===== src/rtl/contador_pkg.sv =====
// contador_pkg: mode encodings and default sizing shared by the counter files
package contador_pkg;
    typedef enum logic [1:0] {
        MODE_UP   = 2'b00,
        MODE_DOWN = 2'b01,
        MODE_STEP = 2'b10,
        MODE_LOAD = 2'b11
    } mode_t;
    localparam int DEF_WIDTH = 32;
    localparam longint unsigned DEF_STEP = 3;
endpackage


===== src/rtl/contador_param_if.sv =====
// contador_param_if: control inputs and registered outputs of the counter
interface contador_param_if
    import contador_pkg::*;
#(
    parameter int WIDTH = DEF_WIDTH
);
    logic             enable;
    mode_t            mode;
    logic [WIDTH-1:0] D;
    logic [WIDTH-1:0] Q = '0;
    logic             rco = 1'b0;
    logic             load = 1'b0;
    modport master (output enable, mode, D, input Q, rco, load);
    modport slave  (input enable, mode, D, output Q, rco, load);
endinterface


===== src/rtl/contador_step_unit.sv =====
// contador_step_unit: next count and overflow/underflow flag for one enabled step
module contador_step_unit
    import contador_pkg::*;
#(
    parameter int              WIDTH    = DEF_WIDTH,
    parameter longint unsigned STEP     = DEF_STEP,
    parameter bit              SATURATE = 1'b0
) (
    input  logic [WIDTH-1:0] q,
    input  mode_t            mode,
    input  logic [WIDTH-1:0] d,
    output logic [WIDTH-1:0] nxt,
    output logic             flag
);
    localparam logic [WIDTH:0] STEP_V = (WIDTH+1)'(STEP);
    logic [WIDTH:0]   up;
    logic [WIDTH-1:0] wrap;
    always_comb begin
        up   = {1'b0, q} + (mode == MODE_STEP ? STEP_V : (WIDTH+1)'(1));
        wrap = mode == MODE_LOAD ? d : mode == MODE_DOWN ? q - 1'b1 : up[WIDTH-1:0];
        flag = mode == MODE_LOAD ? 1'b0 : mode == MODE_DOWN ? (q == '0) : up[WIDTH];
        // clamp to the bound in the direction of travel
        nxt  = (SATURATE && flag) ? (mode == MODE_DOWN ? '0 : '1) : wrap;
    end
endmodule


===== src/rtl/contador_param.sv =====
// contador_param: registered up/down/step/load counter with wrap or clamp policy
module contador_param
    import contador_pkg::*;
#(
    parameter int              WIDTH    = DEF_WIDTH,
    parameter longint unsigned STEP     = DEF_STEP,
    parameter bit              SATURATE = 1'b0
) (
    input logic             clk,
    input logic             reset,
    contador_param_if.slave bus
);
    logic [WIDTH-1:0] nxt;
    logic             flag;
    contador_step_unit #(.WIDTH(WIDTH), .STEP(STEP), .SATURATE(SATURATE)) u_step (
        .q(bus.Q), .mode(bus.mode), .d(bus.D), .nxt(nxt), .flag(flag)
    );
    always_ff @(posedge clk) begin
        if (reset) begin
            bus.Q    <= '0;
            bus.rco  <= 1'b0;
            bus.load <= 1'b0;
        end else if (!bus.enable) begin
            bus.rco  <= 1'b0;
            bus.load <= 1'b0;
        end else begin
            bus.Q    <= nxt;
            bus.rco  <= flag;
            bus.load <= bus.mode == MODE_LOAD;
        end
    end
endmodule


===== src/flat_wrapper.sv =====
// flat-port wrapper written by rule: the top's interface ports become plain ports
module contador_param_flat import contador_pkg::*;
#(
    parameter int              WIDTH    = DEF_WIDTH,
    parameter longint unsigned STEP     = DEF_STEP,
    parameter bit              SATURATE = 1'b0
)
  (clk, reset, bus_enable, bus_mode, bus_D, bus_Q, bus_rco, bus_load);
  contador_param_if #(.WIDTH(WIDTH)) bus_i ();
  input logic clk;
  input logic reset;
  input wire logic [$bits(bus_i.enable)-1:0] bus_enable;
  input wire logic [$bits(bus_i.mode)-1:0] bus_mode;
  input wire logic [$bits(bus_i.D)-1:0] bus_D;
  output wire logic [$bits(bus_i.Q)-1:0] bus_Q;
  output wire logic [$bits(bus_i.rco)-1:0] bus_rco;
  output wire logic [$bits(bus_i.load)-1:0] bus_load;
  assign bus_i.enable = bus_enable;
  assign bus_i.mode = bus_mode;
  assign bus_i.D = bus_D;
  assign bus_Q = bus_i.Q;
  assign bus_rco = bus_i.rco;
  assign bus_load = bus_i.load;
  contador_param #(.WIDTH(WIDTH), .STEP(STEP), .SATURATE(SATURATE)) u_core (.clk(clk), .reset(reset), .bus(bus_i));
endmodule

===== config.mk =====
export PLATFORM = asap7
export DESIGN_NAME = contador_param_flat
export DESIGN_NICKNAME = d
export VERILOG_FILES = /design/src/rtl/contador_pkg.sv /design/src/rtl/contador_param_if.sv /design/src/rtl/contador_step_unit.sv /design/src/rtl/contador_param.sv /design/src/flat_wrapper.sv
export SDC_FILE = /design/constraint.sdc
export NUM_CORES = 1
export LEC_CHECK = 0
export ABC_AREA = 0
export BUFFER_PORTS_ARGS = -buffer_cell BUFx2_ASAP7_75t_R
export CAP_MARGIN = 25
export CORE_MARGIN = 1
export CORE_UTILIZATION = 52
export CORNER = BC
export DETAILED_ROUTE_END_ITERATION = 10
export PLACE_DENSITY_LB_ADDON = 0.08
export SYNTH_ARGS = -nofsm -noshare
export SYNTH_HDL_FRONTEND = slang
export SYNTH_SLANG_ARGS = --single-unit

===== constraint.sdc =====
# times in ps, capacitances in fF
create_clock -name clk -period 410 [get_ports clk]
set_clock_uncertainty 5 [all_clocks]
set_input_delay 61.5 -clock clk [delete_from_list [all_inputs] [get_ports clk]]
set_output_delay 61.5 -clock clk [all_outputs]
set_load 10 [all_outputs]

## After elaboration in Yosys (flattened, before gate mapping)

Cells that the tools add are included.

- Flip-flop bits (word level): 34
- Bits in latches: 0
- Bits in writable memories: 0
- ROM bits: 0
- Input bits: 37
- Output and inout bits: 34
- Logic and storage cells: 16
- Memories kept: 0

- $add $sub $neg: 2
- Multipliers: 0
- Div/mod/pow operators: 0
- $lt $le $gt $ge: 0
- Equal/unequal tests: 3
- Shift operators: 0
- Mux-type cells: 4
- Bitwise operators: 1
- Reductions and logical operators: 3

Operators with widths:

| kind | number |
|---|---|
| $mux W32 | 2 |
| $add A32 B2 Y33 | 1 |
| $logic_not A32 Y1 | 1 |
| $sub A32 B1 Y32 const B | 1 |
| $eq A2 B2 Y1 const B | 2 |
| $reduce_or A3 Y1 | 1 |
| $eq A2 B1 Y1 const B | 1 |
| $mux W2 | 1 |
| $reduce_or A2 Y1 | 1 |
| $mux W1 | 1 |
| $not A1 Y1 | 1 |

## Depth between registers and ports, before layout

Gate-level depths: netlist of the first run.

- Word-level depth: 5
- Gate-level depth with buffers: 9
- Depth with buffers taken out: 7

## Modules after synthesis

A second synthesis of the first run with hierarchy kept.

- Cells, all modules: 454
- Area, all modules: 50.811 µm²

By module, submodules not included:

| module | times used | cells an instance | area each (µm²) | sequential area each (µm²) |
|---|---|---|---|---|
| contador_step_unit | 1 | 277 | 28.518 | 0.000 |
| contador_param | 1 | 177 | 22.293 | 9.914 |

## Worst setup path before layout of the first run

Ideal clock, no wire load.

- Path type: input to register
- From: in bus_mode[1]
- To: reg, netlist name u_core.bus.Q[23]
- Setup time: 15.1 ps
- Data arrival time: 241.4 ps
- Required time: 389.9 ps
- Slack: 148.6 ps
- Stages: 9
- Buffers on the path: 2
- Path through: BUFx3 -> INVx1 -> AND3x1 -> BUFx3 -> AND4x1 -> AND2x2 -> AO21x1 -> AND5x1 -> OR4x1

- Word-level cells in the longest chain between the ends: 5
- Elaborated cells on any way between the ends: 7
- Classes of those cells: 1 x add/sub; 3 x eq/ne; 3 x mux

RTL lines:

| element | RTL line | text |
|---|---|---|
| start: declaration | flat_wrapper.sv:13 | `input wire logic [$bits(bus_i.mode)-1:0] bus_mode;` |
| $eq A2 B2 Y1 | contador_step_unit.sv:19 | `up = {1'b0, q} + (mode == MODE_STEP ? STEP_V : (WIDTH+1)'(1));` |
| $mux W2 | contador_step_unit.sv:19 |  |
| $add A32 B2 Y33 | contador_step_unit.sv:19 |  |
| $mux W32 | contador_step_unit.sv:20 | `wrap = mode == MODE_LOAD ? d : mode == MODE_DOWN ? q - 1'b1 : up[WIDTH-1:0];` |
| $mux W32 * | contador_step_unit.sv:20 |  |

Every way passes the cells marked *; elsewhere a longest branch is shown, timed or not.
A chain may end at the register's enable or synchronous reset.

## Worst setup path in the final report of the first run

- From: reg, netlist name u_core.bus.Q[0]
- To: reg, netlist name u_core.bus.Q[31]

- Word-level cells in the longest chain between the ends: 3
- Elaborated cells on any way between the ends: 4
- Classes of those cells: 2 x add/sub; 2 x mux

RTL lines:

| element | RTL line |
|---|---|
| $add A32 B2 Y33 / $sub A32 B1 Y32 (equally long branches) | contador_step_unit.sv:19, contador_step_unit.sv:20 |
| $mux W32 * (2 in series) | contador_step_unit.sv:20 |

Marks and branches as above.

==> run metrics, run 1 <==
final hold vios 0; Peak Freq 3720 MHz; Post-DP HPWL 761 microns; final WL 1080 microns; die width about 11 microns; status finished, final reports clean; Seq/Total Area, Yosys approximately a fifth; Area Overhead vs Synth 9.58%; M3 wire len 512 microns; diode count 0; internal reg-to-reg setup slack around 140 ps; PostCTS Resize Cnt 0; CP arrival 290 ps; power density cells between 7000 and 8000 mW/mm^2; post-synthesis register bit count 34; initial core utilization between 50% and 60%; final cell count without fillers roughly 530; TritonCTS Buffers 5; Final setup viols 0; Syn Std Cell Area 46.6 sq um; wire per inst 2.02 microns; Buffers on Ports 70; Post-CTS Setup Bufs 0; RR Startpoint u_core.bus.Q[0]; Vias/cell approximately 8; DR pass1 iterations 4; largest net degree at the start of global routing 42; RSZ-0062 raised after global routing no; Setup TNS Final 0 ps; CTS tree built; Leakage 0.0330 uW; most frequent cells in the layout BUFx2 (77), INVx1 (51), DFFHQNx1 (34); period utilisation layout 65.5%; share of layout cells above drive strength 1 32.4%; min-delay worst type in2reg; I/O Pins 71; Mapped Cells 427; Clk Tree Root Cell BUFx2; Endpoint, Worst Hold u_core.bus.Q[31]; crit path buf inv count 1; critical path type reg2reg; maximum vdd drop 2.02 mV; post-synthesis simple-gate area fraction roughly two fifths; FILL cells 532; post-synthesis compound-gate area fraction 24.4%; Slew Viols, Final 0; Worst-path clk slew 25 ps; CP required 431 ps; critical path cell sequence INVx2, OA211x2, OA21x2, AND3x2, AND3x1, OR5x1, NAND3x1; Residual DRC 0; synth warn 1; global-route usage over all layers 9.81%; Worst path top cell family by delay simple AND/OR/NAND/NOR gates; Adder-Cell Fraction of Synth Area less than 1%; syn_area_per_cell about 0.11 sq um; Rows 34; library cells used by synthesis 41; CP Launch Type flip-flop; reg2reg end u_core.bus.Q[31]; drt initial violations 134; Synthesized Nets ~460; Hold-fix buffers, CTS 0; global-route wire length before repair 1740 microns; die height 11.5 microns; WP depth 7; commonest non-fill, non-tap cell in the layout BUFx2; Post-Place Cells around 530; CP max FO 20; clock sinks 34; Max Buffers Root-to-Sink 2; Die Area 131 sq um; Clk Latency, worst-skew pair 38 ps; Vias 4,191; vias in the first global route 3,753; M4 wire length 101 microns; # Max-Cap Violations 0; Crit. Startpoint u_core.bus.Q[0]; Slew Limit Headroom 46.3%; minimum clock period 269 ps; R2R depth 7; hold path depth 3; Worst path slowest cell DFFHQNx1; nets@finish 503; grt total ovfl 0; max incr delay on CP 61 ps; Routed Antenna Nets 0; global placer's final weighted congestion around 0.53; hold_sp bus_D[31]; M2 wire length about 430 microns; main combinational cell family by area after synthesis simple AND/OR/NAND/NOR gates; CP endpoint kind flip-flop; XOR/XNOR share of the synthesized area 0%; H-tree levels 2; worst-margin pin slew 172 ps; core area 86.3 sq um
## metrics by stage
stage                     util, %  power, uW  area, sq um  setup slack [ps]  hold slack (ps)
after detailed placement     58.6        299         50.5               104             50.7
after global routing         59.2        371         51.0               135             30.9
after floorplan                 -        280         46.6               149             47.5
final                        59.2        361         51.0               141             31.8
after CTS                    59.2        361         51.0               145             31.8
after global placement       58.6        298         50.5               108             49.8
## cell usage after synthesis
cell type	instances	area [sq um]
INVx1	51	2.23
DFFHQNx1	34	9.91
AND3x1	32	2.80
NOR2x1	29	2.54
OR3x1	29	2.54
AO21x1	27	2.36
AND2x2	26	2.27
AND4x1	25	2.55
BUFx2	24	1.75
OA21x2	17	1.74
OR4x1	16	1.63
AO32x1	14	1.63
AND5x1	11	1.28
BUFx3	11	0.962
NAND2x1	11	0.962
OA211x2	11	1.28
OAI21x1	7	0.816
AO22x1	6	0.787
AOI21x1	6	0.700
AOI211x1	4	0.700
OR5x1	4	0.467
AO221x1	3	0.437
BUFx6f	3	0.437
AND2x4	2	0.292
AND3x2	2	0.204
AND5x2	2	0.583
AOI22x1	2	0.292
INVx2	2	0.117
MAJx2	2	0.262
NAND3x1	2	0.321
NOR3x1	2	0.321
AND3x4	1	0.204
AND4x2	1	0.117
AO22x2	1	0.146
AO31x2	1	0.233
BUFx4	1	0.102
BUFx4f	1	0.117
INVx3	1	0.0729
OA31x2	1	0.219
OR2x2	1	0.0875
OR3x2	1	0.102
## power by group
group | switching [uW] | leakage [uW] | internal [uW]
sequential | 16.8 | 0.00555 | 137
combinational | 83.8 | 0.0271 | 57.6
clock | 43.6 | 0.000304 | 22.7
total | 144 | 0.0330 | 217
## worst register-to-register path: cells and delay by family, from the launching register on
| kind | cells | stage delay [ps] |
|---|---|---|
| compound gates | 2 | 69 |
| simple gates | 4 | 101 |
| buf+inv | 1 | 21 |
| flops | 1 | 61 |
## metal layers
layer | part of all wire [%] | track usage [%]
M2 | 40 | 23.9
M3 | 47 | 18.8
M4 | 9.4 | 2.49
M5 | 3.4 | 2.52
M6 | 0 | 0
M7 | 0 | 0
## state kept, by name, indices dropped and copies added (netlist names)
| register | cells |
|---|---|
| u_core.bus.Q | 32 |
| u_core.bus.rco | 1 |
| u_core.bus.load | 1 |
## worst max path at each step
stage / to / slack, ps
floorplan: u_core.bus.Q[23] / 149
global placement: u_core.bus.Q[27] / 108
detailed placement: u_core.bus.Q[27] / 104
CTS: u_core.bus.Q[27] / 145
global route: u_core.bus.Q[28] / 135
finish: u_core.bus.Q[31] / 141
## logic make-up (layout without fill, tap and decap cells)
kind of cell	Yosys count	count (layout)
buffers and inverters	94	133
DFF	34	34
adders and majority gates	2	2
and+or+nand+nor	197	197
AOI/OAI and AO/OA	100	100
## area by class of cell
type | instances | area [sq um] | area share (%)
Sequential cell | 34 | 9.91 | 19.4
Tap cell | 68 | 1.98 | 3.88
Multi-Input combinational cell | 299 | 30.9 | 60.5
Timing Repair Buffer | 72 | 5.34 | 10.5
Inverter | 54 | 2.42 | 4.74
Clock buffer | 7 | 0.510 | 1.00
Note: power is estimated with default switching activity, not from simulation.
==> run 2: changes to the inputs <==
clock period = 265 ps   (was 410 ps; I/O delays follow)
==> run metrics, run 2 (synthesis results as in run 1) <==
worst-margin pin slew 83.6 ps; Gate power share between 40% and 50%; TritonCTS Buffers 5; Post-CTS Setup Bufs 0; core area 86.3 sq um; Sw Share 38.9%; largest net degree at the start of global routing 31; wire per inst 2.02 microns; most frequent cells in the layout BUFx2 (75), INVx1 (51), DFFHQNx1 (34); Vias 4,320; CP required 291 ps; vias in the first global route roughly 4,000; largest register by flop count u_core.bus.Q; critical path cell sequence AND4x1, AND5x2, AND3x4, AND4x1, AO22x2, AND4x1, OA31x2; RR Startpoint u_core.bus.Q[6]; RSZ-0062 raised after global routing no; reg2reg end u_core.bus.Q[27]; DR pass1 iterations 4; Area Overhead vs Synth 15.3%; initial core utilization 54.0%; Final setup viols 0; period utilisation layout around 94%; max incr delay on CP 54 ps; Max Buffers Root-to-Sink 2; Leakage roughly 0.036 uW; PostCTS Resize Cnt 0; CP Launch Type flip-flop; Worst-path clk slew 26 ps; Peak Freq 3990 MHz; Routed Antenna Nets 0; Flop pwr share 38.9%; share of total power in the clock network 20.9%; nets@finish about 530; final WL 1140 microns; Clk Latency, worst-skew pair slightly below 40 ps; diode count 0; clock sinks 34; Setup TNS Final 0 ps; Slew Viols, Final 0; maximum vdd drop 3.17 mV; Residual DRC 0; global-route usage over all layers 10.4%; Rows 34; hold path depth 3; power density cells 11,100 mW/mm^2; hold_sp bus_D[31]; Endpoint, Worst Hold u_core.bus.Q[31]; Post-DP HPWL ~860 microns; global-route wire length before repair approximately 1800 microns; Clk Tree Root Cell BUFx2; Vias/cell roughly 7.7; final hold vios 0; CTS tree built; Slew Limit Headroom 73.9%; CP arrival 277 ps; max FFs per register 32; commonest non-fill, non-tap cell in the layout BUFx2; die width ~11 microns; share of layout cells above drive strength 1 a little over a third; CP max FO 7; H-tree levels 2; internal reg-to-reg setup slack about 15 ps; P_int between 300 and 400 uW; Die Area 131 sq um; hold_ws 9.76 ps; die height 11.5 microns; final setup margin 14.6 ps; Hold-fix buffers, CTS 0; Top cell by count, worst path AND4x1; CP endpoint kind flip-flop; global placer's final weighted congestion 0.571; # Max-Cap Violations 0; Buffers on Ports 70; drt initial violations 137; top flop regs u_core.bus.Q x32, u_core.bus.load x1, u_core.bus.rco x1; NetSw 231 uW; grt total ovfl 0; critical path type reg2reg; R2R depth 7; Worst path slowest cell DFFHQNx1; pre-CTS setup slack 16.5 ps; minimum clock period 250 ps; I/O Pins between 70 and 80; min-delay worst type in2reg; status finished, final reports clean
run 2: worst max path at each step:
| stage | from | to | slack, ps | cells after the start |
|---|---|---|---|---|
| 2_1_floorplan | u_core.bus.Q[9] | u_core.bus.Q[28] | 8 | 8 |
| 3_3_place_gp | u_core.bus.Q[6] | u_core.bus.Q[27] | 18 | 7 |
| 3_5_place_dp | u_core.bus.Q[6] | u_core.bus.Q[27] | 16 | 7 |
| 4_1_cts | u_core.bus.Q[6] | u_core.bus.Q[27] | 16 | 7 |
| 5_1_grt | u_core.bus.Q[0] | u_core.bus.Q[31] | 10 | 7 |
| 6_report | u_core.bus.Q[6] | u_core.bus.Q[27] | 15 | 7 |
run 2: area by class of cell:
class	instances	area, sq um
clock buffer	8	0.714
tap	68	1.98
inverter	54	2.42
timing repair buffer	100	7.79
sequential	34	9.91
multi-input combinational	299	30.9
fill	537	32.6
run 2: per-layer routing:
layer | GRT usage [%] | vias to the layer above | routed length [microns]
M1 | - | 1686 | -
M2 | 23.7 | 2299 | 429
M4 | 2.74 | 42 | 118
M6 | 0 | 0 | 0
M3 | 21.3 | 293 | 557
M5 | 2.52 | 0 | 34
M7 | 0 | - | 0
run 2: per-stage QoR:
| stage | area (sq um) | util, % | std cells | total power (uW) |
|---|---|---|---|---|
| after global routing | 53.7 | 62.3 | 563 | 610 |
| final | 53.7 | 62.3 | 563 | 594 |
| after detailed placement | 53.0 | 61.4 | 555 | 476 |
| after global placement | 53.0 | 61.4 | 555 | 475 |
| after floorplan | 46.6 | - | 427 | 433 |
| after CTS | 53.7 | 62.3 | 563 | 594 |
run 2: power groups by stage:
stage / combinational [uW] / sequential [uW] / clock [uW]
finish: 239 / 231 / 124
global route: 247 / 232 / 131
CTS: 238 / 231 / 125
detailed placement: 238 / 238 / 0
global placement: 237 / 238 / 0
floorplan: 201 / 232 / 0
run 2: critical path, delay by kind of cell (launching register included):
kind,cells,cell delay (ps)
AO/OA/AOI/OAI,2,39
flip-flops,1,54
AND/OR/NAND/NOR,5,143
==> run 3: changes to the inputs <==
CORE_MARGIN = 1.5   (was 1)
==> run metrics, run 3 (synthesis results as in run 1) <==
Gate power share about two fifths; drt initial violations 103; NetSw 229 uW; Sw Share 37.9%; Slew Viols, Final 0; Die Area 155 sq um; reg2reg end u_core.bus.Q[31]; H-tree levels 2; CP max FO 20; top flop regs u_core.bus.Q x32, u_core.bus.load x1, u_core.bus.rco x1; final hold vios 0; internal reg-to-reg setup slack roughly 14 ps; power density cells 11,300 mW/mm^2; Residual DRC 0; global-route usage over all layers under 10%; maximum vdd drop 3.72 mV; R2R depth 7; FILL cells about 550; # Max-Cap Violations 0; largest register by flop count u_core.bus.Q; share of total power in the clock network 22.3%; nets@finish 528; TritonCTS Buffers 5; final WL between 1000 and 1500 microns; critical path type reg2reg; vias in the first global route between 3,000 and 4,000; RSZ-0062 raised after global routing no; min-delay worst type in2reg; DR pass1 iterations 4; wire per inst 2.05 microns; core area 86.8 sq um; Vias/cell 7.69; Peak Freq 3990 MHz; hold path depth 3; die width 12.5 microns; Flop pwr share a little under two fifths; Routed Antenna Nets 0; I/O Pins 71; Post-DP HPWL 859 microns; global-route wire length before repair between 1500 and 2000 microns; CP endpoint kind flip-flop; RR Startpoint u_core.bus.Q[0]; global placer's final weighted congestion around 0.54; clock sinks 34; Worst-path clk slew 25 ps; Clk Tree Root Cell BUFx2; minimum clock period between 200 and 300 ps; share of layout cells above drive strength 1 36.0%; Rows 34; die height 12.5 microns; most frequent cells in the layout BUFx2 (76), INVx1 (51), DFFHQNx1 (34); Core Util, Final 61.8%; period utilisation layout 94.7%; status finished, final reports clean; grt total ovfl 0; Max Buffers Root-to-Sink 2; Hold-fix buffers, CTS 0; Buffers on Ports 70; initial core utilization 53.7%; CP Launch Type flip-flop; Endpoint, Worst Hold u_core.bus.Q[31]; diode count 0; Post-CTS Setup Bufs 0; PostCTS Resize Cnt 0; commonest non-fill, non-tap cell in the layout BUFx2; Leakage 0.0360 uW; Area Overhead vs Synth 15.1%; P_int 375 uW; worst-margin pin slew ~110 ps; CTS tree built; largest net degree at the start of global routing 41; max FFs per register 32; Vias 4,309; Setup TNS Final 0 ps; CP arrival 272 ps; CP required 286 ps; hold_sp bus_D[31]; Final setup viols 0; Clk Latency, worst-skew pair about 39 ps; Slew Limit Headroom 64.2%
run 3: layer usage:
layer / global-route usage (%) / wire (microns)
M6: 0 / 0
M2: 19.9 / 429
M3: 17.8 / 534
M7: 0 / 0
M4: 3.26 / 144
M5: 2.04 / 39
run 3: per-stage QoR:
| step | setup WS [ps] | cells | hold slack (ps) | instance area [sq um] | power [uW] |
|---|---|---|---|---|---|
| finish | 14.1 | 560 | 9.79 | 53.6 | 604 |
| global route | 7.93 | 560 | 8.33 | 53.6 | 619 |
| CTS | 16.5 | 560 | 9.23 | 53.6 | 603 |
| detailed placement | 15.4 | 552 | 48.8 | 52.8 | 475 |
| global placement | 16.4 | 552 | 48.3 | 52.8 | 475 |
| floorplan | 7.86 | 427 | 38.6 | 46.6 | 433 |
run 3: layout make-up:
| cell class | count | area (sq um) | area share (%) |
|---|---|---|---|
| multi-input cells | 299 | 30.9 | 57.6 |
| flip-flops and latches | 34 | 9.91 | 18.5 |
| repair buffers | 97 | 7.64 | 14.2 |
| inverters | 54 | 2.42 | 4.51 |
| well taps | 68 | 1.98 | 3.70 |
| clock buffers | 8 | 0.787 | 1.47 |
run 3: worst max-delay path by stage:
| stage | start | end | cells after the start |
|---|---|---|---|
| 6_report | u_core.bus.Q[0] | u_core.bus.Q[31] | 7 |
| 5_1_grt | u_core.bus.Q[0] | u_core.bus.Q[28] | 7 |
| 4_1_cts | u_core.bus.Q[6] | u_core.bus.Q[27] | 7 |
| 3_5_place_dp | bus_mode[0] | u_core.bus.Q[28] | 8 |
| 3_3_place_gp | bus_mode[0] | u_core.bus.Q[28] | 8 |
| 2_1_floorplan | u_core.bus.Q[9] | u_core.bus.Q[28] | 8 |
run 3: power by group through the flow:
| stage | Sequential, uW | Clock, uW | Combinational (uW) |
|---|---|---|---|
| finish | 230 | 134 | 239 |
| global route | 231 | 141 | 247 |
| CTS | 230 | 135 | 238 |
| detailed placement | 238 | 0 | 238 |
| global placement | 237 | 0 | 237 |
| floorplan | 232 | 0 | 201 |
run 3: worst max-delay path, stage by stage, from the launching register on:
cell      delay (ps)
DFFHQNx1          51
INVx2             16
OA211x2           29
OA21x2            37
AND3x2            28
AND3x1            21
OR5x1             36
NAND3x1           10
